The PDK used here is IHP SG13G2 with a modified .lib file: the timing, capacitance and power values were changed, while the .lef, .gds and wire RC files are unchanged. All results below are for the modified .lib, and differ from what the original PDK gives.

File: config.mk
export PLATFORM = ihp-sg13g2
export DESIGN_NAME = ex_stage
export DESIGN_NICKNAME = d
export VERILOG_FILES = /design/src/rtl/lib_pkg.sv /design/src/rtl/alu.sv /design/src/rtl/fwd_mux.sv /design/src/rtl/ex_stage.sv
export SDC_FILE = /design/constraint.sdc
export NUM_CORES = 1
export LEC_CHECK = 0
export ABC_AREA = 1
export BUFFER_PORTS_ARGS = -buffer_cell sg13g2_buf_4
export CAP_MARGIN = 25
export CORE_UTILIZATION = 52
export CTS_BUF_LIST = sg13g2_buf_4
export CTS_CLUSTER_DIAMETER = 120
export CTS_CLUSTER_SIZE = 5
export DETAILED_ROUTE_END_ITERATION = 10
export GPL_ROUTABILITY_DRIVEN = 0
export LIB_FILES = /design/modified/sg13g2_stdcell_typ_1p20V_25C.lib
export PLACE_DENSITY = 0.76
export SKIP_LAST_GASP = 1
export SLEW_MARGIN = 20
export SYNTH_ARGS = -nofsm -noshare
export SYNTH_HDL_FRONTEND = slang
export SYNTH_HIERARCHICAL = 1
export SYNTH_SLANG_ARGS = --single-unit
File: constraint.sdc
create_clock -name clk -period 3.2 [get_ports clk]
set_input_delay 0.32 -clock clk [delete_from_list [all_inputs] [get_ports clk]]
set_output_delay 0.32 -clock clk [all_outputs]
set_load 0.03 [all_outputs]
File: src/rtl/lib_pkg.sv
`default_nettype none
// ============================================================================
// Module      : lib_pkg
// Description : Shared types and constants for the core datapath. It defines
//               the ALU operation encoding, the operand-select encodings used
//               by the execute stage, and the hard-wired zero register index.
// Revision    : 1.0 - initial release
// ============================================================================
package lib_pkg;

    typedef enum logic [3:0] {
        ALU_ADD  = 4'd0,
        ALU_SUB  = 4'd1,
        ALU_SLL  = 4'd2,
        ALU_SLT  = 4'd3,
        ALU_SLTU = 4'd4,
        ALU_XOR  = 4'd5,
        ALU_SRL  = 4'd6,
        ALU_SRA  = 4'd7,
        ALU_OR   = 4'd8,
        ALU_AND  = 4'd9
    } alu_type_t;

    typedef enum logic [1:0] {
        OP0_RS1  = 2'd0,
        OP0_PC   = 2'd1,
        OP0_ZERO = 2'd2
    } op0_sel_t;

    typedef enum logic [1:0] {
        OP1_RS2  = 2'd0,
        OP1_IMM  = 2'd1,
        OP1_FOUR = 2'd2
    } op1_sel_t;

    // Index of the architectural zero register. It is never forwarded.
    localparam int unsigned REG_ZERO = 0;

endpackage
`default_nettype wire

File: src/rtl/alu.sv
`default_nettype none
// ============================================================================
// Module      : alu
// Description : Combinational integer ALU. All results are WIDTH wide and wrap
//               modulo 2^WIDTH. Shift amounts use the low 5 bits of i_op1.
// Ports       : i_alu_type - operation select
//               i_op0      - first operand
//               i_op1      - second operand / shift amount
//               o_result   - operation result
// Revision    : 1.0 - initial release
// ============================================================================
module alu
    import lib_pkg::*;
#(
    parameter int WIDTH = 32
) (
    input  alu_type_t          i_alu_type,
    input  logic [WIDTH-1:0]   i_op0,
    input  logic [WIDTH-1:0]   i_op1,
    output logic [WIDTH-1:0]   o_result
);

    logic [4:0] w_shamt;
    logic       w_lt_signed;
    logic       w_lt_unsigned;

    assign w_shamt       = i_op1[4:0];
    assign w_lt_signed   = ($signed(i_op0) < $signed(i_op1));
    assign w_lt_unsigned = (i_op0 < i_op1);

    always_comb begin
        o_result = '0;
        case (i_alu_type)
            ALU_ADD:  o_result = i_op0 + i_op1;
            ALU_SUB:  o_result = i_op0 - i_op1;
            ALU_SLL:  o_result = i_op0 << w_shamt;
            ALU_SLT:  o_result = {{(WIDTH-1){1'b0}}, w_lt_signed};
            ALU_SLTU: o_result = {{(WIDTH-1){1'b0}}, w_lt_unsigned};
            ALU_XOR:  o_result = i_op0 ^ i_op1;
            ALU_SRL:  o_result = i_op0 >> w_shamt;
            ALU_SRA:  o_result = $unsigned($signed(i_op0) >>> w_shamt);
            ALU_OR:   o_result = i_op0 | i_op1;
            ALU_AND:  o_result = i_op0 & i_op1;
            default:  o_result = '0;
        endcase
    end

endmodule
`default_nettype wire

File: src/rtl/fwd_mux.sv
`default_nettype none
// ============================================================================
// Module      : fwd_mux
// Description : Resolves one source operand against in-flight writers. The
//               EX/MEM result wins over the MEM/WB write, which wins over the
//               register-file value. The zero register is never forwarded.
// Ports       : i_src_addr / i_src_val     - operand index and RF read value
//               i_ex_fwd_en                - EX/MEM holds a valid writer
//               i_ex_rd_addr / i_ex_result - EX/MEM destination and result
//               i_wb_valid / i_wb_rd_addr / i_wb_data - MEM/WB write
//               o_val                      - resolved operand value
// Revision    : 1.0 - initial release
// ============================================================================
module fwd_mux
    import lib_pkg::*;
#(
    parameter int WIDTH      = 32,
    parameter int REG_ADDR_W = 5
) (
    input  logic [REG_ADDR_W-1:0] i_src_addr,
    input  logic [WIDTH-1:0]      i_src_val,
    input  logic                  i_ex_fwd_en,
    input  logic [REG_ADDR_W-1:0] i_ex_rd_addr,
    input  logic [WIDTH-1:0]      i_ex_result,
    input  logic                  i_wb_valid,
    input  logic [REG_ADDR_W-1:0] i_wb_rd_addr,
    input  logic [WIDTH-1:0]      i_wb_data,
    output logic [WIDTH-1:0]      o_val
);

    logic w_nonzero;
    logic w_ex_hit;
    logic w_wb_hit;

    assign w_nonzero = (i_src_addr != REG_ADDR_W'(REG_ZERO));
    assign w_ex_hit  = i_ex_fwd_en && (i_ex_rd_addr == i_src_addr) && w_nonzero;
    assign w_wb_hit  = i_wb_valid  && (i_wb_rd_addr == i_src_addr) && w_nonzero;

    assign o_val = w_ex_hit ? i_ex_result :
                   w_wb_hit ? i_wb_data   :
                              i_src_val;

endmodule
`default_nettype wire

File: src/rtl/ex_stage.sv
`default_nettype none
// ============================================================================
// Module      : ex_stage
// Description : Execute pipeline stage. Forwards source operands, selects ALU
//               inputs, computes the result and holds it in the EX/MEM
//               register behind a valid/ready handshake with flush support.
// Ports       : clk, rst                 - clock, synchronous active-high reset
//               flush                    - squash EX/MEM and drop the input
//               in_valid / in_ready      - decode-side handshake
//               in_*                     - decoded instruction fields
//               wb_valid/wb_rd_addr/wb_data - MEM/WB write for forwarding
//               out_valid / out_ready    - memory-side handshake
//               out_result, out_store_data, out_rd_addr, out_reg_write
//                                        - EX/MEM register contents
// Revision    : 1.0 - initial release
// ============================================================================
module ex_stage
    import lib_pkg::*;
#(
    parameter int WIDTH      = 32,
    parameter int REG_ADDR_W = 5
) (
    input  logic                  clk,
    input  logic                  rst,
    input  logic                  flush,
    input  logic                  in_valid,
    output logic                  in_ready,
    input  alu_type_t             in_alu_type,
    input  logic [REG_ADDR_W-1:0] in_rs1_addr,
    input  logic [REG_ADDR_W-1:0] in_rs2_addr,
    input  logic [WIDTH-1:0]      in_rs1_val,
    input  logic [WIDTH-1:0]      in_rs2_val,
    input  logic [WIDTH-1:0]      in_imm,
    input  logic [WIDTH-1:0]      in_pc,
    input  op0_sel_t              in_op0_sel,
    input  op1_sel_t              in_op1_sel,
    input  logic [REG_ADDR_W-1:0] in_rd_addr,
    input  logic                  in_reg_write,
    input  logic                  wb_valid,
    input  logic [REG_ADDR_W-1:0] wb_rd_addr,
    input  logic [WIDTH-1:0]      wb_data,
    output logic                  out_valid,
    input  logic                  out_ready,
    output logic [WIDTH-1:0]      out_result,
    output logic [WIDTH-1:0]      out_store_data,
    output logic [REG_ADDR_W-1:0] out_rd_addr,
    output logic                  out_reg_write
);

    localparam logic [WIDTH-1:0] c_four = WIDTH'(4);

    logic                  r_valid;
    logic [WIDTH-1:0]      r_result;
    logic [WIDTH-1:0]      r_store_data;
    logic [REG_ADDR_W-1:0] r_rd_addr;
    logic                  r_reg_write;

    logic                  w_accept;
    logic                  w_ex_fwd_en;
    logic                  w_rd_writes;
    logic [WIDTH-1:0]      w_rs1_fwd;
    logic [WIDTH-1:0]      w_rs2_fwd;
    logic [WIDTH-1:0]      w_op0;
    logic [WIDTH-1:0]      w_op1;
    logic [WIDTH-1:0]      w_alu_result;

    // Ready depends only on registered state and downstream ready, so there is
    // no path from in_valid back into in_ready.
    assign in_ready    = !r_valid || out_ready;
    assign w_accept    = in_valid && in_ready && !flush;
    assign w_ex_fwd_en = r_valid && r_reg_write;
    // Writes to x0 are architecturally discarded, so drop the enable here and
    // keep x0 out of any downstream forwarding compare.
    assign w_rd_writes = in_reg_write && (in_rd_addr != REG_ADDR_W'(REG_ZERO));

    fwd_mux #(
        .WIDTH      (WIDTH),
        .REG_ADDR_W (REG_ADDR_W)
    ) u_fwd_rs1 (
        .i_src_addr   (in_rs1_addr),
        .i_src_val    (in_rs1_val),
        .i_ex_fwd_en  (w_ex_fwd_en),
        .i_ex_rd_addr (r_rd_addr),
        .i_ex_result  (r_result),
        .i_wb_valid   (wb_valid),
        .i_wb_rd_addr (wb_rd_addr),
        .i_wb_data    (wb_data),
        .o_val        (w_rs1_fwd)
    );

    fwd_mux #(
        .WIDTH      (WIDTH),
        .REG_ADDR_W (REG_ADDR_W)
    ) u_fwd_rs2 (
        .i_src_addr   (in_rs2_addr),
        .i_src_val    (in_rs2_val),
        .i_ex_fwd_en  (w_ex_fwd_en),
        .i_ex_rd_addr (r_rd_addr),
        .i_ex_result  (r_result),
        .i_wb_valid   (wb_valid),
        .i_wb_rd_addr (wb_rd_addr),
        .i_wb_data    (wb_data),
        .o_val        (w_rs2_fwd)
    );

    always_comb begin
        w_op0 = '0;
        case (in_op0_sel)
            OP0_RS1:  w_op0 = w_rs1_fwd;
            OP0_PC:   w_op0 = in_pc;
            OP0_ZERO: w_op0 = '0;
            default:  w_op0 = '0;
        endcase
    end

    always_comb begin
        w_op1 = '0;
        case (in_op1_sel)
            OP1_RS2:  w_op1 = w_rs2_fwd;
            OP1_IMM:  w_op1 = in_imm;
            OP1_FOUR: w_op1 = c_four;
            default:  w_op1 = '0;
        endcase
    end

    alu #(
        .WIDTH (WIDTH)
    ) u_alu (
        .i_alu_type (in_alu_type),
        .i_op0      (w_op0),
        .i_op1      (w_op1),
        .o_result   (w_alu_result)
    );

    // Flush only clears valid; data fields keep their last values so nothing
    // downstream sees X when out_valid is low.
    always_ff @(posedge clk) begin
        if (rst) begin
            r_valid      <= 1'b0;
            r_result     <= '0;
            r_store_data <= '0;
            r_rd_addr    <= '0;
            r_reg_write  <= 1'b0;
        end else if (flush) begin
            r_valid      <= 1'b0;
        end else if (w_accept) begin
            r_valid      <= 1'b1;
            r_result     <= w_alu_result;
            r_store_data <= w_rs2_fwd;
            r_rd_addr    <= in_rd_addr;
            r_reg_write  <= w_rd_writes;
        end else if (out_ready) begin
            r_valid      <= 1'b0;
        end
    end

    assign out_valid      = r_valid;
    assign out_result     = r_result;
    assign out_store_data = r_store_data;
    assign out_rd_addr    = r_rd_addr;
    assign out_reg_write  = r_reg_write;

endmodule
`default_nettype wire

File: ihp-sg13g2_excerpts/config.mk
# Some lines of ihp-sg13g2/config.mk
# The design's config.mk overrides what is set with ?=.
export DONT_USE_CELLS += \
sg13g2_lgcp_1 \
sg13g2_sighold \
sg13g2_slgcp_1 \
sg13g2_dfrbp_2
export MIN_ROUTING_LAYER    ?= Metal2
export MAX_ROUTING_LAYER    ?= Metal5
File: ihp-sg13g2_excerpts/tech.lef
# Some lines of ihp-sg13g2/lef/sg13g2_tech.lef
LAYER Metal1
  TYPE ROUTING ;
  DIRECTION HORIZONTAL ;
  PITCH 0.42 ;
  WIDTH 0.16 ;
END Metal1
LAYER Metal2
  TYPE ROUTING ;
  DIRECTION VERTICAL ;
  PITCH 0.48 ;
  WIDTH 0.20 ;
END Metal2
LAYER Metal3
  TYPE ROUTING ;
  DIRECTION HORIZONTAL ;
  PITCH 0.42 ;
  WIDTH 0.20 ;
END Metal3
LAYER Metal4
  TYPE ROUTING ;
  DIRECTION VERTICAL ;
  PITCH 0.48 ;
  WIDTH 0.20 ;
END Metal4
LAYER Metal5
  TYPE ROUTING ;
  DIRECTION HORIZONTAL ;
  PITCH 0.42 ;
  WIDTH 0.20 ;
END Metal5
# Some lines of ihp-sg13g2/lef/sg13g2_stdcell.lef
SITE CoreSite
  CLASS CORE ;
  SIZE 0.48 BY 3.78 ;
END CoreSite
File: ihp-sg13g2_excerpts/setRC.tcl
# Some lines of ihp-sg13g2/setRC.tcl
# kohm/um and pF/um, for estimates until the routed wires are extracted.
set_layer_rc -layer Metal2 -resistance 2.53519E-03 -capacitance 1.69121E-04
set_layer_rc -layer Metal3 -resistance 1.54329E-03 -capacitance 1.82832E-04
set_layer_rc -layer Metal4 -resistance 6.31424E-04 -capacitance 1.66454E-04
set_layer_rc -layer Metal5 -resistance 6.84051E-04 -capacitance 8.57431E-05
set_wire_rc -signal -resistance 2.07259E-03 -capacitance 1.73072E-04
set_wire_rc -clock -resistance 2.48603E-03 -capacitance 1.44812E-04
File: ihp-sg13g2_excerpts/modified/cells.lib
/* modified .lib: these are not the original PDK's values */
/* An excerpt, not the whole library; the values are the modified ones that the flow read. Cells:
   for some kinds of gate, the type with the most instances after synthesis of run 1. Some cells of
   the worst setup path after synthesis of run 1 are included. Some of that path's arcs have their
   delay table, with only the index points near the path's slews and loads. Where several tables fit
   an arc's edges, the slowest sets its delay; tables that set no delay on this path are left out.
   The other tables are samples, cut to their first index points. Everything else is left out. */
/* /design/modified/sg13g2_stdcell_typ_1p20V_25C.lib (modified) */
library (sg13g2_stdcell_typ_1p20V_25C) {
  delay_model : table_lookup;
  capacitive_load_unit (1,pf);
  leakage_power_unit : "1pW";
  time_unit : "1ns";
  voltage_unit : "1V";
  nom_voltage : 1.2;
  power_lut_template (POWER_7x7ds1) {
    variable_1 : input_transition_time;
    variable_2 : total_output_net_capacitance;
  }
  lu_table_template (TIMING_DELAY_7x7ds1) {
    variable_1 : input_net_transition;
    variable_2 : total_output_net_capacitance;
  }
  power_lut_template (passive_POWER_7x1ds1) {
    variable_1 : input_transition_time;
  }
  cell (sg13g2_a21oi_1) {
    area : 9.072;
    cell_leakage_power : 90.4368;
    pin (Y) {
      direction : "output";
      function : "!((A1*A2)+B1)";
      timing () {
        related_pin : "A1";
        timing_sense : negative_unate;
        timing_type : combinational;
        cell_rise (TIMING_DELAY_7x7ds1) {
          index_1 ("0.0186, 0.0966, 0.174");
          index_2 ("0.001, 0.0234, 0.039");
          values ( \
            "0.041281, 0.157259, 0.236488", \
            "0.0639301, 0.185823, 0.265425", \
            "0.0763282, 0.209838, 0.290453" \
          );
        }
      }
    }
    pin (A1) {
      direction : "input";
      capacitance : 0.00331531;
    }
    pin (A2) {
      direction : "input";
      capacitance : 0.00335444;
    }
    pin (B1) {
      direction : "input";
      capacitance : 0.00316612;
    }
  }
  cell (sg13g2_and2_1) {
    area : 9.072;
    cell_leakage_power : 195.406;
    pin (X) {
      direction : "output";
      function : "(A*B)";
      timing () {
        related_pin : "A";
        timing_sense : positive_unate;
        timing_type : combinational;
        cell_rise (TIMING_DELAY_7x7ds1) {
          index_1 ("0.0186, 0.0966, 0.174");
          index_2 ("0.001, 0.0234");
          values ( \
            "0.0755791, 0.153993", \
            "0.112275, 0.191799", \
            "0.136357, 0.216822" \
          );
        }
      }
    }
    pin (A) {
      direction : "input";
      capacitance : 0.00246628;
    }
    pin (B) {
      direction : "input";
      capacitance : 0.00246004;
    }
  }
  cell (sg13g2_buf_1) {
    area : 7.2576;
    cell_leakage_power : 148.928;
    pin (X) {
      direction : "output";
      function : "A";
    }
    pin (A) {
      direction : "input";
      capacitance : 0.00258026;
    }
  }
  cell (sg13g2_buf_8) {
    area : 23.5872;
    pin (X) {
      direction : "output";
      function : "A";
      timing () {
        related_pin : "A";
        timing_sense : positive_unate;
        timing_type : combinational;
        cell_fall (TIMING_DELAY_7x7ds1) {
          index_1 ("0.0186, 0.0966");
          index_2 ("0.001, 0.1872, 0.312");
          values ( \
            "0.0737577, 0.150443, 0.192233", \
            "0.117232, 0.195333, 0.237193" \
          );
        }
      }
    }
    pin (A) {
      direction : "input";
      capacitance : 0.00976499;
    }
  }
  cell (sg13g2_dfrbpq_1) {
    area : 48.9888;
    cell_leakage_power : 694.302;
    pin (Q) {
      direction : "output";
      function : "IQ";
      timing () {
        related_pin : "CLK";
        timing_sense : non_unate;
        timing_type : rising_edge;
        cell_rise (TIMING_DELAY_7x7ds1) {
          index_1 ("0.0186, 0.0966");
          index_2 ("0.001, 0.0234, 0.039");
          values ( \
            "0.128176, 0.181676, 0.217195", \
            "0.158984, 0.212956, 0.24857" \
          );
        }
      }
    }
    pin (CLK) {
      direction : "input";
      capacitance : 0.00268659;
      internal_power () {
        rise_power (passive_POWER_7x1ds1) {
          index_1 ("0.0186, 0.0966, 0.174");
          values ( \
            "0.0156865, 0.0151379, 0.0151754" \
          );
        }
      }
    }
    pin (D) {
      direction : "input";
      capacitance : 0.00137703;
    }
    pin (RESET_B) {
      direction : "input";
      capacitance : 0.00493406;
    }
    ff (IQ,IQN) {
      clear : "RESET_B'";
      clocked_on : "CLK";
      next_state : "D";
    }
  }
  cell (sg13g2_inv_1) {
    area : 5.4432;
    cell_leakage_power : 63.0032;
    pin (Y) {
      direction : "output";
      function : "!(A)";
      timing () {
        related_pin : "A";
        timing_sense : negative_unate;
        timing_type : combinational;
        cell_rise (TIMING_DELAY_7x7ds1) {
          index_1 ("0.0186, 0.0966");
          index_2 ("0.001, 0.0234");
          values ( \
            "0.0191252, 0.0789541", \
            "0.0370451, 0.118462" \
          );
        }
      }
    }
    pin (A) {
      direction : "input";
      capacitance : 0.00364166;
    }
  }
  cell (sg13g2_mux2_1) {
    area : 18.144;
    cell_leakage_power : 298.07;
    pin (X) {
      direction : "output";
      function : "(!S*A0)+(S*A1)";
      timing () {
        related_pin : "A0";
        timing_sense : positive_unate;
        timing_type : combinational;
        cell_rise (TIMING_DELAY_7x7ds1) {
          index_1 ("0.0186, 0.0966, 0.174");
          index_2 ("0.001, 0.0234, 0.039");
          values ( \
            "0.102647, 0.1944, 0.252074", \
            "0.148788, 0.240974, 0.298773", \
            "0.180187, 0.273533, 0.331518" \
          );
        }
      }
    }
    pin (A0) {
      direction : "input";
      capacitance : 0.00294738;
    }
    pin (A1) {
      direction : "input";
      capacitance : 0.00305769;
    }
    pin (S) {
      direction : "input";
      capacitance : 0.00535333;
    }
  }
  cell (sg13g2_nand2_1) {
    area : 7.2576;
    cell_leakage_power : 69.8712;
    pin (Y) {
      direction : "output";
      function : "!(A*B)";
      timing () {
        related_pin : "A";
        timing_sense : negative_unate;
        timing_type : combinational;
        cell_fall (TIMING_DELAY_7x7ds1) {
          index_1 ("0.0186, 0.0966");
          index_2 ("0.001, 0.0234");
          values ( \
            "0.0217075, 0.0893822", \
            "0.0381105, 0.119231" \
          );
        }
      }
      internal_power () {
        related_pin : "B";
        rise_power (POWER_7x7ds1) {
          index_1 ("0.0186, 0.0966");
          index_2 ("0.001, 0.0234, 0.039");
          values ( \
            "0.00260868, 0.00280599, 0.00277299", \
            "0.00240467, 0.00262394, 0.00263089" \
          );
        }
      }
    }
    pin (A) {
      direction : "input";
      capacitance : 0.00337654;
    }
    pin (B) {
      direction : "input";
      capacitance : 0.0034844;
    }
  }
  cell (sg13g2_nor2_1) {
    area : 7.2576;
    cell_leakage_power : 86.2404;
    pin (Y) {
      direction : "output";
      function : "!(A+B)";
      internal_power () {
        related_pin : "B";
        rise_power (POWER_7x7ds1) {
          index_1 ("0.0186, 0.0966");
          index_2 ("0.001, 0.0234");
          values ( \
            "0.00191086, 0.00226826", \
            "0.0018395, 0.00205158" \
          );
        }
      }
    }
    pin (A) {
      direction : "input";
      capacitance : 0.00386166;
    }
    pin (B) {
      direction : "input";
      capacitance : 0.00370721;
    }
  }
  cell (sg13g2_nor2b_1) {
    area : 9.072;
    pin (Y) {
      direction : "output";
      function : "!(A+!B_N)";
      timing () {
        related_pin : "A";
        timing_sense : negative_unate;
        timing_type : combinational;
        cell_rise (TIMING_DELAY_7x7ds1) {
          index_1 ("0.0186, 0.0966");
          index_2 ("0.001, 0.0234, 0.039");
          values ( \
            "0.0264915, 0.126066, 0.193692", \
            "0.0436906, 0.15252, 0.220232" \
          );
        }
      }
    }
    pin (A) {
      direction : "input";
      capacitance : 0.00371282;
    }
    pin (B_N) {
      direction : "input";
      capacitance : 0.00287773;
    }
  }
  cell (sg13g2_o21ai_1) {
    area : 9.072;
    cell_leakage_power : 168.431;
    pin (Y) {
      direction : "output";
      function : "!((A1+A2)*B1)";
      timing () {
        related_pin : "B1";
        timing_sense : negative_unate;
        timing_type : combinational;
        when : "(!A1 * A2)";
        cell_rise (TIMING_DELAY_7x7ds1) {
          index_1 ("0.0186, 0.0966");
          index_2 ("0.001, 0.0234, 0.039");
          values ( \
            "0.0272598, 0.108018, 0.162397", \
            "0.0519917, 0.153146, 0.208708" \
          );
        }
      }
    }
    pin (A1) {
      direction : "input";
      capacitance : 0.00421444;
    }
    pin (A2) {
      direction : "input";
      capacitance : 0.00417575;
    }
    pin (B1) {
      direction : "input";
      capacitance : 0.00401204;
    }
  }
  cell (sg13g2_tiehi) {
    area : 7.2576;
    cell_leakage_power : 59.8081;
    pin (L_HI) {
      direction : "output";
      function : "1";
    }
  }
  cell (sg13g2_xnor2_1) {
    area : 14.5152;
    cell_leakage_power : 153.866;
    pin (Y) {
      direction : "output";
      function : "!(A^B)";
      timing () {
        related_pin : "A";
        timing_sense : non_unate;
        timing_type : combinational;
        cell_rise (TIMING_DELAY_7x7ds1) {
          index_1 ("0.0186, 0.0966, 0.174");
          index_2 ("0.001, 0.0234");
          values ( \
            "0.0679951, 0.233019", \
            "0.102422, 0.273229", \
            "0.123809, 0.307959" \
          );
        }
      }
    }
    pin (A) {
      direction : "input";
      capacitance : 0.00624019;
    }
    pin (B) {
      direction : "input";
      capacitance : 0.00564802;
    }
  }
}
The following results are with the modified .lib, not the original.
### Word-level counts from Yosys, hierarchy flattened

Cells that the tools add are included.

* output and inout bits: 72
* bits of input ports: 195
* bits in registers: 71
* bits in latches: 0
* word-level logic and storage cells: 65
* bits in writable memories: 0
* memories: 0
* memory bits (read-only): 0

* $add $sub $neg: 2
* reduce and logical (&&, ||, !) cells: 24
* bitwise logic cells: 4
* equal/unequal tests: 16
* magnitude comparators: 2
* $mul: 0
* shift operators: 3
* div/mod/pow operators: 0
* muxes and demuxes: 9

Operator list (number)
* $pmux 32 s10: 1
* $mux 32: 4
* $pmux 32 s3: 1
* $lt 32x32->1: 2
* $pmux 32 s2: 1
* $add 32x32->32: 1
* $and 32x32->32: 1
* $or 32x32->32: 1
* $shl 32x5->32: 1
* $shr 32x5->32: 1
* $sshr 32x5->32: 1
* $sub 32x32->32: 1
* $xor 32x32->32: 1
* $eq 5x5->1: 4
* $eq 4x3->1 const B: 4
* $reduce_bool 5->1: 3
* $logic_and 1x1->1: 12
* $eq 4x2->1 const B: 2
* $eq 4x4->1 const B: 2
* $eq 2x1->1 const B: 2
* $eq 4x1->1 const B: 1
* $logic_not 2->1: 2
* $logic_not 4->1: 1
* $eq 2x2->1 const B: 1
* 7 further kinds: 9

### Logic depth before layout (Yosys ltp)

Gate-level depths: netlist of run 1.

* depth after elaboration: 8
* depth in mapped cells: 62

### By module

The synthesis of run 1 kept the hierarchy.

Modules (own cells, without submodules)
* alu: area an instance 12679.9 um^2, cells each 1479, sequential area each 0.0 um^2, times used 1
* ex_stage: area an instance 8306.3 um^2, cells each 531, sequential area each 3478.2 um^2, times used 1
* fwd_mux: area an instance 2413.2 um^2, cells each 260, sequential area each 0.0 um^2, times used 2

### Least setup slack after synthesis of run 1

OpenSTA, ideal clock, no wires.

* kind: input port to flip-flop
* start: in wb_rd_addr[4]
* end: reg r_result[31], in the netlist out_result[31]
* setup time: 0.101 ns
* arrival time: 2.953 ns
* buffers on the path: 2
* stages: 51
* setup slack: 0.146 ns
* cells stage by stage: nand2b_2 -> nand2_1 -> nand2_1 -> nor2_2 -> nand2_2 -> buf_8 -> nand2b_2 -> nand3_1 -> nand2_1 -> nand2_1 -> o21ai_1 -> buf_16 -> nand2b_2 -> nand3b_1 -> nor2b_2 -> a21oi_2 -> inv_2 -> a21oi_2 -> [15 not listed] -> nand2_2 -> nand2_2 -> nand2_2 -> nand2_1 -> nand2_2 -> nand3b_1 -> nand2_2 -> nand2_1 -> nand2_2 -> nand2b_1 -> nand2_2 -> nand2_1 -> nand2_1 -> nor2_1 -> nor2b_1 -> nand2_2 -> nor2_1 -> nor3_2

* cells in the longest elaborated chain, start to end: 8
* elaborated cells between the ends (all ways): 21
* classes of those cells: add/sub: 2; eq/ne: 2; shift: 3; mux: 7; bitwise: 3; reduce/logical: 4

RTL lines
* from (decl): RTL line ex_stage.sv:40 `input logic [REG_ADDR_W-1:0] wb_rd_addr,`
* $eq 5x5->1 *: RTL line fwd_mux.sv:37 `assign w_wb_hit = i_wb_valid && (i_wb_rd_addr == i_src_addr) && w_nonzero;`
* $logic_and 1x1->1 * (2 in series): RTL line fwd_mux.sv:37
* $mux 32 *: RTL line fwd_mux.sv:40 `w_wb_hit ? i_wb_data :`
* $mux 32 *: RTL line fwd_mux.sv:39 `assign o_val = w_ex_hit ? i_ex_result :`
* named net w_rs2_fwd[1]: RTL line ex_stage.sv:62 `logic [WIDTH-1:0] w_rs2_fwd;`
* $pmux 32 s3 *: RTL line ex_stage.sv:118 `case (in_op1_sel)`
* named net w_op1[1]: RTL line ex_stage.sv:64 `logic [WIDTH-1:0] w_op1;`
* $sub 32x32->32 (tied with other cells): RTL line alu.sv:35 `ALU_SUB: o_result = i_op0 - i_op1;`
* $pmux 32 s10 *: RTL line alu.sv:33 `case (i_alu_type)`
* named net w_alu_result[31]: RTL line ex_stage.sv:65 `logic [WIDTH-1:0] w_alu_result;`
* to (signal assigned): RTL line ex_stage.sv:148 `r_result <= w_alu_result;`
* to (decl): RTL line ex_stage.sv:53 `logic [WIDTH-1:0] r_result;`

Mark *: on every way through the listed nets, which the timed path passes. The rest lies on a longest branch.
A chain may end at the register's enable or synchronous reset.

### Final worst setup path of run 1

* start: reg r_rd_addr[0], in the netlist out_rd_addr[0]
* end: reg r_result[31], in the netlist out_result[31]

* cells in the longest elaborated chain, start to end: 7
* elaborated cells between the ends (all ways): 19
* classes of those cells: add/sub: 2; eq/ne: 2; shift: 3; mux: 5; bitwise: 3; reduce/logical: 4

RTL lines
* from (decl): RTL line ex_stage.sv:55 `logic [REG_ADDR_W-1:0] r_rd_addr;`
* from (signal assigned): RTL line ex_stage.sv:150 `r_rd_addr <= in_rd_addr;`
* $eq 5x5->1 *: RTL line fwd_mux.sv:36 `assign w_ex_hit = i_ex_fwd_en && (i_ex_rd_addr == i_src_addr) && w_nonzero;`
* $logic_and 1x1->1 * (2 in series): RTL line fwd_mux.sv:36
* $mux 32 *: RTL line fwd_mux.sv:39
* named net w_rs1_fwd[1]: RTL line ex_stage.sv:61 `logic [WIDTH-1:0] w_rs1_fwd;`
* $pmux 32 s2 *: RTL line ex_stage.sv:108 `case (in_op0_sel)`
* named net w_op0[1]: RTL line ex_stage.sv:63 `logic [WIDTH-1:0] w_op0;`
* $sub 32x32->32 (tied with other cells): RTL line alu.sv:35
* $pmux 32 s10 *: RTL line alu.sv:33
* named net w_alu_result[31]: RTL line ex_stage.sv:65

Marks and branches as above.

### The excerpt's cells in the synthesized netlist of run 1

Cells by type
* nand2_1: number 398, area 2888.5 um^2
* inv_1: number 327, area 1779.9 um^2
* nor2_1: number 318, area 2307.9 um^2
* a21oi_1: number 213, area 1932.3 um^2
* o21ai_1: number 172, area 1560.4 um^2
* dfrbpq_1: number 71, area 3478.2 um^2
* buf_1: number 59, area 428.2 um^2
* nor2b_1: number 35, area 317.5 um^2
* buf_8: number 32, area 754.8 um^2
* mux2_1: number 16, area 290.3 um^2
* and2_1: number 4, area 36.3 um^2
* xnor2_1: number 3, area 43.5 um^2
* tiehi: number 1, area 7.3 um^2
* other types (24): number 881, area 9987.3 um^2
* total: number 2530, area 25812.5 um^2

### Cell delays on the worst setup path before layout of run 1

OpenSTA, ideal clock, no wires.

* kind: input port to flip-flop
* arrival at the input port: 0.3200 ns

Arcs
* nand2b_2: arc A_N to Y, edges fall to fall, input transition 0.0000 ns, load 0.0033 pF, cell delay 0.0579 ns
* nand2_1: arc A to Y, edges fall to rise, input transition 0.0192 ns, load 0.0036 pF, cell delay 0.0219 ns
* nand2_1: arc B to Y, edges rise to fall, input transition 0.0205 ns, load 0.0069 pF, cell delay 0.0435 ns
* nor2_2: arc B to Y, edges fall to rise, input transition 0.0387 ns, load 0.0226 pF, cell delay 0.0791 ns
* nand2_2: arc A to Y, edges rise to fall, input transition 0.0837 ns, load 0.0356 pF, cell delay 0.0967 ns
* buf_8: arc A to X, edges fall to fall, input transition 0.0871 ns, load 0.0646 pF, cell delay 0.1386 ns
* nand2b_2: arc B to Y, edges fall to rise, input transition 0.0483 ns, load 0.0034 pF, cell delay 0.0225 ns
* nand3_1: arc A to Y, edges rise to fall, input transition 0.0178 ns, load 0.0033 pF, cell delay 0.0416 ns
* nand2_1: arc A to Y, edges fall to rise, input transition 0.0386 ns, load 0.0074 pF, cell delay 0.0347 ns
* nand2_1: arc B to Y, edges rise to fall, input transition 0.0349 ns, load 0.0039 pF, cell delay 0.0379 ns
* o21ai_1: arc B1 to Y, edges fall to rise, input transition 0.0348 ns, load 0.0232 pF, cell delay 0.1166 ns
* buf_16: arc A to X, edges rise to rise, input transition 0.2704 ns, load 0.0563 pF, cell delay 0.1777 ns
* [27 not listed]
* nand2_2: arc A to Y, edges fall to rise, input transition 0.0592 ns, load 0.0142 pF, cell delay 0.0381 ns
* nand2_1: arc A to Y, edges rise to fall, input transition 0.0330 ns, load 0.0098 pF, cell delay 0.0522 ns
* nand2_2: arc A to Y, edges fall to rise, input transition 0.0508 ns, load 0.0075 pF, cell delay 0.0280 ns
* nand2b_1: arc B to Y, edges rise to fall, input transition 0.0232 ns, load 0.0064 pF, cell delay 0.0449 ns
* nand2_2: arc A to Y, edges fall to rise, input transition 0.0375 ns, load 0.0072 pF, cell delay 0.0250 ns
* nand2_1: arc A to Y, edges rise to fall, input transition 0.0247 ns, load 0.0033 pF, cell delay 0.0301 ns
* nand2_1: arc A to Y, edges fall to rise, input transition 0.0296 ns, load 0.0038 pF, cell delay 0.0245 ns
* nor2_1: arc B to Y, edges rise to fall, input transition 0.0228 ns, load 0.0036 pF, cell delay 0.0220 ns
* nor2b_1: arc A to Y, edges fall to rise, input transition 0.0198 ns, load 0.0070 pF, cell delay 0.0533 ns
* nand2_2: arc B to Y, edges rise to fall, input transition 0.0572 ns, load 0.0039 pF, cell delay 0.0375 ns
* nor2_1: arc A to Y, edges fall to rise, input transition 0.0203 ns, load 0.0073 pF, cell delay 0.0595 ns
* nor3_2: arc B to Y, edges rise to fall, input transition 0.0604 ns, load 0.0014 pF, cell delay 0.0308 ns

* arrival time: 2.9532 ns
* data required time: 3.0988 ns
* setup slack: 0.1456 ns

The following results are with the modified .lib, not the original.
==> results.sh, run 1 <==
export IMPL_fp_dieW_um=257.8
export IMPL_syn_cell_area_um2=25810
export IMPL_fin_nets=3299
export IMPL_synth_area_leader_cell="dfrbpq_1"
export IMPL_vias_per_cell=6.133
export IMPL_nFillCells=2827
export IMPL_crit_type="flop to flop"
export IMPL_p_leak_nw=1322
export IMPL_diodes=0
export IMPL_cts_root_buf="buf_4"
export IMPL_portBuffers=266
export IMPL_hold_violations=0
export IMPL_ir_worst_vdd_mv=3.204
export IMPL_core_area_um2=48720
export IMPL_ys_seq_elements=71
export IMPL_die_h_um=257.8
export IMPL_fin_crit_ns=3.017
export IMPL_cp_end_kind="flop"
export IMPL_htreeDepth=4
export IMPL_ios=267
export IMPL_status="finished with violations"
export IMPL_vias=19079
export IMPL_tap_cells=0
export IMPL_synth_area_per_cell_um2=10.20
export IMPL_cts_tree="built"
export IMPL_grtUsageTotal_pct=15.73
export IMPL_power_mw=4.004
export IMPL_grt_pass1_vias=17733
export IMPL_layout_drive_gt1_share_pct=22.02
export IMPL_whs_ns=0.1262
export IMPL_violations="fanout limit"
export IMPL_powerDensity_nw_per_um2=127.8
export IMPL_final_common_cell="nand2_1"
export IMPL_clkTransAtPathRegs_ns=0.06
export IMPL_antenna_found_initial=0
export IMPL_fin_skew_ns=0.01694
export IMPL_grt_max_degree=17
export IMPL_cap_violations=0
export IMPL_drtAntennaViolNets=0
export IMPL_drc=0
export IMPL_cts_made_buffers=17
export IMPL_clk_latency_ns=0.38
export IMPL_initial_core_util_pct=52.98
export IMPL_synth_top_area_share_pct=13.47
export IMPL_dp_hpwl_mm=71.48
export IMPL_rows=58
export IMPL_synth_cells=2530
export IMPL_drtIter0Drc=1591
export IMPL_yosysWarningCount=6
export IMPL_period_share_pct=94.27
export IMPL_cts_sinks=71
export IMPL_final_core_util_pct=64.31
export IMPL_final_area_um2=31340
export IMPL_cp_slowest_cell="o21ai_1"
export IMPL_synthFlopType="dfrbpq_1"
export IMPL_slew_headroom_pct=75.57
export IMPL_crit_top_cell="nand2_2"
export IMPL_yosysSeqAreaShare_pct=13.47
export IMPL_cts_hold_buf=0
export IMPL_finalSetupViolCount=0
export IMPL_synthTopCellsByArea="dfrbpq_1, nand2_1, nand3_1"
export IMPL_syn2layout_area_growth_pct=21.40
export IMPL_layout_common_cells="nand2_1, inv_1, buf_1"
export IMPL_fanout_violations=1
export IMPL_critPathArrivalTime_ns=3.28
export IMPL_placed_cell_area_um2=30560
export IMPL_worstHoldPathType="input port to flop"
export IMPL_grt_overflow_total=0
export IMPL_cp_start_kind="flop"
export IMPL_yosysUniqueCellTypes=37
export IMPL_cp_slowest_stage_delay_ns=0.20
export IMPL_critPathMaxFanout=6
export IMPL_grt_pass1_wl_mm=121.6
export IMPL_fmax_mhz=331.5
export IMPL_wire_per_inst_um=26.53
export IMPL_cp_required_ns=3.47
export IMPL_clock_path_buffers=2
export IMPL_worst_slew_pin_slew_ns=0.6126
export IMPL_wirelength_mm=82.52
export IMPL_die_area_um2=66460
export IMPL_drv_slew=0
export IMPL_dr_pass1_iters=5
-- kinds of logic after synthesis --
group,synth area share [%]
flip-flops,13.47
XOR/XNOR,0.1687
buffers and inverters,16.22
AND/OR/NAND/NOR,52.26
AO/OA/AOI/OAI,16.49
other,0.02812
multiplexers,1.357
-- layer usage --
metal,global-route usage [%],wire [um],vias to the layer above
Metal4,1.421,7424,38
Metal1,-,-,9286
Metal2,37.22,37260,8651
Metal3,25.39,37520,1104
Metal5,0.08939,315,-
-- final timing paths --
path | from | to | slack [ns] | depth (start not counted)
worst max-delay path | out_rd_addr[0] | out_result[31] | 0.18 | 60
worst min-delay path | in_reg_write | out_reg_write | 0.13 | 3
worst max register to register | out_rd_addr[0] | out_result[31] | 0.18 | 60
worst min register to register | out_store_data[17] | out_store_data[17] | 0.26 | 2
-- state kept, by name, indices dropped and copies added, names as in the netlist --
| name | flops |
|---|---|
| out_store_data | 32 |
| out_result | 32 |
| out_rd_addr | 5 |
| out_valid | 1 |
| out_reg_write | 1 |
-- Yosys cell counts, drive strengths merged (18+ instances only) --
master	number
mux2	19
a22oi	26
nand2b	138
dfrbpq	71
o21ai	172
nor3	97
inv	349
a21oi	219
buf	151
nand4	18
nand3	290
nor2b	36
nor2	405
nand2	479
-- area by class of cell --
type                       count  area [um^2]  area share, %
clock inverter                 9        48.99         0.1563
timing repair buffer         636         6835          21.81
tie                           71        515.3          1.644
clock buffer                  17        246.8         0.7874
sequential                    71         3489          11.13
multi-input combinational   1958        18200          58.07
inverter                     349         2005          6.398
-- power breakdown --
group	switching, mW	internal (mW)
Combinational	1.03	0.663
Clock	0.262	0.203
Sequential	0.0498	1.80
Total	1.34	2.66
-- worst max-delay path, delay by kind of cell (launching register included) --
kind | cells | cell delay, ns
AND/OR/NAND/NOR | 57 | 2.40
AO/OA/AOI/OAI | 1 | 0.20
flip-flops | 1 | 0.19
buffers and inverters | 2 | 0.15
-- metrics by stage --
stage | instances | setup WS [ns] | setup TNS (ns)
4_1_cts | 3063 | 0.04108 | 0
3_3_place_gp | 3037 | -0.1844 | -0.3841
2_1_floorplan | 2600 | 0.1456 | 0
6_report | 3111 | 0.1832 | 0
5_1_grt | 3111 | -0.01867 | -0.04086
3_5_place_dp | 3037 | -0.1639 | -0.5841
-- timing repair --
action,4_1_cts,5_1_grt
endpoints found under the setup margin,0,23
gates resized for setup,0,40
setup buffers,0,49
Power figures use the tool's default switching activity.
==> run 2: changes to the inputs <==
--- a/config.mk
+++ b/config.mk
@@ -8,14 +8,14 @@
 export ABC_AREA = 1
 export BUFFER_PORTS_ARGS = -buffer_cell sg13g2_buf_4
 export CAP_MARGIN = 25
-export CORE_UTILIZATION = 52
+export CORE_UTILIZATION = 50
 export CTS_BUF_LIST = sg13g2_buf_4
 export CTS_CLUSTER_DIAMETER = 120
 export CTS_CLUSTER_SIZE = 5
 export DETAILED_ROUTE_END_ITERATION = 10
 export GPL_ROUTABILITY_DRIVEN = 0
 export LIB_FILES = /design/modified/sg13g2_stdcell_typ_1p20V_25C.lib
-export PLACE_DENSITY = 0.76
+export PLACE_DENSITY = 0.75
 export SKIP_LAST_GASP = 1
 export SLEW_MARGIN = 20
 export SYNTH_ARGS = -nofsm -noshare
The following results are with the modified .lib, not the original.
==> results.sh, run 2 (same netlist as run 1, synthesis figures left out) <==
export IMPL_final_area_um2=31910
export IMPL_critPathArrivalTime_ns=3.28
export IMPL_powerDensity_nw_per_um2=126.9
export IMPL_clkTransAtPathRegs_ns=0.06
export IMPL_vias=19516
export IMPL_vias_per_cell=6.112
export IMPL_portBuffers=266
export IMPL_ios=267
export IMPL_fanout_violations=1
export IMPL_rows=59
export IMPL_slew_headroom_pct=74.14
export IMPL_die_h_um=262.2
export IMPL_cp_start_kind="flop"
export IMPL_final_common_cell="buf_1"
export IMPL_cp_required_ns=3.47
export IMPL_p_leak_nw=1407
export IMPL_fin_nets=3381
export IMPL_syn2layout_area_growth_pct=23.62
export IMPL_critPathMaxFanout=6
export IMPL_layout_common_cells="buf_1, nand2_1, inv_1"
export IMPL_grt_pass1_vias=18104
export IMPL_fp_dieW_um=262.2
export IMPL_whs_ns=0.1226
export IMPL_period_share_pct=94.02
export IMPL_cts_sinks=71
export IMPL_wirelength_mm=84.01
export IMPL_antenna_found_initial=0
export IMPL_cts_hold_buf=0
export IMPL_core_area_um2=50530
export IMPL_grt_overflow_total=0
export IMPL_grt_max_degree=17
export IMPL_drv_slew=0
export IMPL_wire_per_inst_um=26.31
export IMPL_clk_latency_ns=0.36
export IMPL_drtIter0Drc=1645
export IMPL_htreeDepth=4
export IMPL_place_inst=3136
export IMPL_tap_cells=0
export IMPL_worst_slew_pin_slew_ns=0.6483
export IMPL_drtAntennaViolNets=0
export IMPL_initial_core_util_pct=51.09
export IMPL_wl_metal2_mm=38.00
export IMPL_status="finished with violations"
export IMPL_grt_pass1_wl_mm=124.0
export IMPL_cap_violations=0
export IMPL_cts_tree="built"
export IMPL_clock_path_buffers=2
export IMPL_cts_root_buf="buf_4"
export IMPL_ir_worst_vdd_mv=3.453
export IMPL_r2r_slack_ns=0.19
export IMPL_worstHoldPathType="input port to flop"
export IMPL_crit_top_cell="nand2_2"
export IMPL_cp_slowest_cell="dfrbpq_2"
export IMPL_crit_type="flop to flop"
export IMPL_diodes=0
export IMPL_finalSetupViolCount=0
export IMPL_cp_end_kind="flop"
export IMPL_layout_drive_gt1_share_pct=21.61
export IMPL_drc=0
export IMPL_dp_hpwl_mm=73.29
export IMPL_placed_cell_area_um2=31260
export IMPL_cts_made_buffers=17
export IMPL_wl_metal3_mm=37.89
export IMPL_wl_metal4_mm=7.901
export IMPL_grtUsageTotal_pct=15.46
export IMPL_die_area_um2=68760
export IMPL_violations="fanout limit"
export IMPL_hold_violations=0
export IMPL_dr_pass1_iters=5
export IMPL_fin_skew_ns=0.01147
export IMPL_cp_slowest_stage_delay_ns=0.18
export IMPL_fin_crit_ns=3.009
export IMPL_fin_cells=3193
export IMPL_fmax_mhz=332.4
-- run 2: cell types whose count changed in the layout (fill, tap and decap cells not counted), sizes merged --
| cell | previous run | this run |
|---|---|---|
| buf | 653 | 735 |
-- run 2: critical path: cells and delay by family (launching register included) --
family | cells | cell delay, ns
simple gates | 39 | 1.98
buf+inv | 4 | 0.37
compound gates | 4 | 0.35
flops | 1 | 0.18
-- run 2: routing by layer --
metal	GRT usage (%)	vias to the layer above	share of wire, %
Metal1	-	9452	-
Metal2	37.07	8882	45
Metal3	25.02	1144	45
Metal4	1.040	38	9.4
Metal5	0	-	0.24
-- run 2: final timing paths --
path,start,end,cells past startpoint
worst min-delay path,in_reg_write,out_reg_write,3
worst max register to register,out_rd_addr[2],out_result[30],47
worst min register to register,out_store_data[16],out_store_data[16],2
worst max-delay path,out_rd_addr[2],out_result[30],47
-- run 2: repair_timing --
action / 4_1_cts / 5_1_grt
setup buffers: 0 / 31
resized for setup: 0 / 39
endpoints found under the setup margin: 0 / 25
-- run 2: through the flow --
step                util [%]  setup TNS (ns)  power, mW  setup WS, ns
floorplan                  -               0      2.973        0.1456
global placement       61.85        -0.04362      3.514      -0.04362
detailed placement     61.86         -0.2375      3.546      -0.09171
CTS                    62.45               0      3.990       0.07288
global route           63.16         -0.2992      4.223      -0.04748
finish                 63.16               0      4.049        0.1915
-- run 2: final cells by class --
cell class,count,area [um^2]
Fill cell,2983,18620
Multi-Input combinational cell,1958,18210
Timing Repair Buffer,718,7392
Sequential cell,71,3491
Inverter,349,2003
Tie cell,71,515.3
Clock buffer,17,246.8
Clock inverter,9,48.99
-- run 2: report_power, final --
group,switching [mW],internal [mW]
logic,1.05,0.693
registers,0.0506,1.80
clock network,0.256,0.203
==> run 3: changes to the inputs <==
--- a/config.mk
+++ b/config.mk
@@ -8,6 +8,7 @@
 export ABC_AREA = 1
 export BUFFER_PORTS_ARGS = -buffer_cell sg13g2_buf_4
 export CAP_MARGIN = 25
+export CORE_ASPECT_RATIO = 1.25
 export CORE_UTILIZATION = 50
 export CTS_BUF_LIST = sg13g2_buf_4
 export CTS_CLUSTER_DIAMETER = 120
The following results are with the modified .lib, not the original.
==> results.sh, run 3 (same netlist as run 1, synthesis figures left out) <==
export IMPL_hold_violations=0
export IMPL_crit_type="flop to flop"
export IMPL_cts_sinks=71
export IMPL_power_mw=4.008
export IMPL_cp_slowest_cell="dfrbpq_2"
export IMPL_diodes=0
export IMPL_portBuffers=266
export IMPL_syn2layout_area_growth_pct=20.81
export IMPL_fanout_violations=1
export IMPL_initial_core_util_pct=51.08
export IMPL_period_share_pct=94.96
export IMPL_fin_skew_ns=0.01725
export IMPL_cp_required_ns=3.47
export IMPL_fp_dieW_um=238.2
export IMPL_rsz0062_at_grt="yes"
export IMPL_die_area_um2=68860
export IMPL_cp_num_buf_inv=3
export IMPL_dr_pass1_iters=5
export IMPL_antenna_found_initial=0
export IMPL_worst_slew_pin_slew_ns=0.5536
export IMPL_grt_max_degree=17
export IMPL_layout_drive_gt1_share_pct=21.80
export IMPL_r2r_slack_ns=0.16
export IMPL_wl_metal2_mm=37.47
export IMPL_status="finished with violations"
export IMPL_drc=0
export IMPL_core_area_um2=50530
export IMPL_clock_path_buffers=2
export IMPL_wl_metal3_mm=34.91
export IMPL_whs_ns=0.1114
export IMPL_critPathArrivalTime_ns=3.31
export IMPL_fin_nets=3302
export IMPL_clkTransAtPathRegs_ns=0.07
export IMPL_final_common_cell="nand2_1"
export IMPL_cap_violations=0
export IMPL_grt_pass1_vias=17714
export IMPL_violations="fanout limit"
export IMPL_wirelength_mm=82.85
export IMPL_powerDensity_nw_per_um2=128.5
export IMPL_fmax_mhz=329.1
export IMPL_cp_end_kind="flop"
export IMPL_wl_metal4_mm=10.32
export IMPL_grt_overflow_total=0
export IMPL_tap_cells=0
export IMPL_min_delay_path_depth=3
export IMPL_die_h_um=289.0
export IMPL_grtUsageTotal_pct=15.27
export IMPL_ir_worst_vdd_mv=5.069
export IMPL_finalSetupViolCount=0
export IMPL_slew_headroom_pct=77.92
export IMPL_layout_common_cells="nand2_1, buf_1, inv_1"
export IMPL_critPathMaxFanout=7
export IMPL_fin_cells=3114
export IMPL_cts_made_buffers=17
export IMPL_vias=19297
export IMPL_drtAntennaViolNets=0
export IMPL_cp_start_kind="flop"
export IMPL_drv_slew=0
export IMPL_cp_depth=46
export IMPL_cts_hold_buf=0
export IMPL_p_leak_nw=1437
export IMPL_pre_cts_ws_ns=-0.05779
export IMPL_cp_slowest_stage_delay_ns=0.18
export IMPL_crit_path_end="out_result[30]"
export IMPL_clk_latency_ns=0.38
export IMPL_place_inst=3061
export IMPL_setup_ws_ns=0.1613
export IMPL_worstRegToRegCells=46
export IMPL_cts_tree="built"
export IMPL_htreeDepth=4
export IMPL_r2r_start="out_rd_addr[2]"
export IMPL_crit_top_cell="nand2_2"
export IMPL_r2r_end="out_result[30]"
export IMPL_dp_hpwl_mm=72.50
export IMPL_worstHoldPathType="input port to flop"
export IMPL_fin_crit_ns=3.039
export IMPL_ios=267
export IMPL_vias_per_cell=6.197
export IMPL_cp_startpoint="out_rd_addr[2]"
export IMPL_drtIter0Drc=2070
export IMPL_cp_top_family="simple AND/OR/NAND/NOR gates"
export IMPL_grt_pass1_wl_mm=122.7
export IMPL_rows=66
export IMPL_wire_per_inst_um=26.60
export IMPL_cts_root_buf="buf_4"
run 3: through the flow:
stage	setup TNS, ns	utilization, %	area, um^2
detailed placement	-0.1518	60.53	30590
global placement	0	60.53	30590
global route	-0.1392	61.71	31180
CTS	0	61.11	30880
floorplan	0	-	26320
finish	0	61.71	31180
run 3: worst min path at each step:
stage / endpoint / from / slack, ns
global route: out_reg_write / in_reg_write / 0.06
detailed placement: out_store_data[30] / out_store_data[30] / 0.25
floorplan: out_store_data[0] / out_store_data[0] / 0.30
CTS: out_valid / in_valid / 0.09
finish: out_valid / in_valid / 0.11
global placement: out_store_data[26] / out_store_data[26] / 0.24
run 3: worst reg2reg max path, delay by kind of cell, from the launching register on:
kind	cells	stage delay, ns
and+or+nand+nor	39	2.21
DFF	1	0.18
buffers and inverters	3	0.19
AOI/OAI and AO/OA	4	0.36
run 3: what timing repair did:
item | 4_1_cts | 5_1_grt
setup buffers | 0 | 27
resized for setup | 0 | 36
endpoints found under the setup margin | 0 | 21
run 3: area by class of cell:
class | count | area, um^2
fillers | 3048 | 19350
multi-input cells | 1958 | 18200
repair buffers | 639 | 6682
flip-flops and latches | 71 | 3491
inverters | 349 | 2001
tie cells | 71 | 515.3
clock buffers | 17 | 246.8
clock inverters | 9 | 48.99
run 3: layer usage:
layer	part of all wire (%)	vias to the layer above	GRT usage, %
Metal5	0.18	-	0
Metal4	12	34	2.042
Metal3	42	1248	22.82
Metal2	45	8717	38.01
Metal1	-	9298	-
run 3: report_power, final:
group / internal (mW) / switching, mW / total (mW)
clock network: 0.203 / 0.257 / 0.461
registers: 1.80 / 0.0480 / 1.84
logic: 0.661 / 1.04 / 1.70
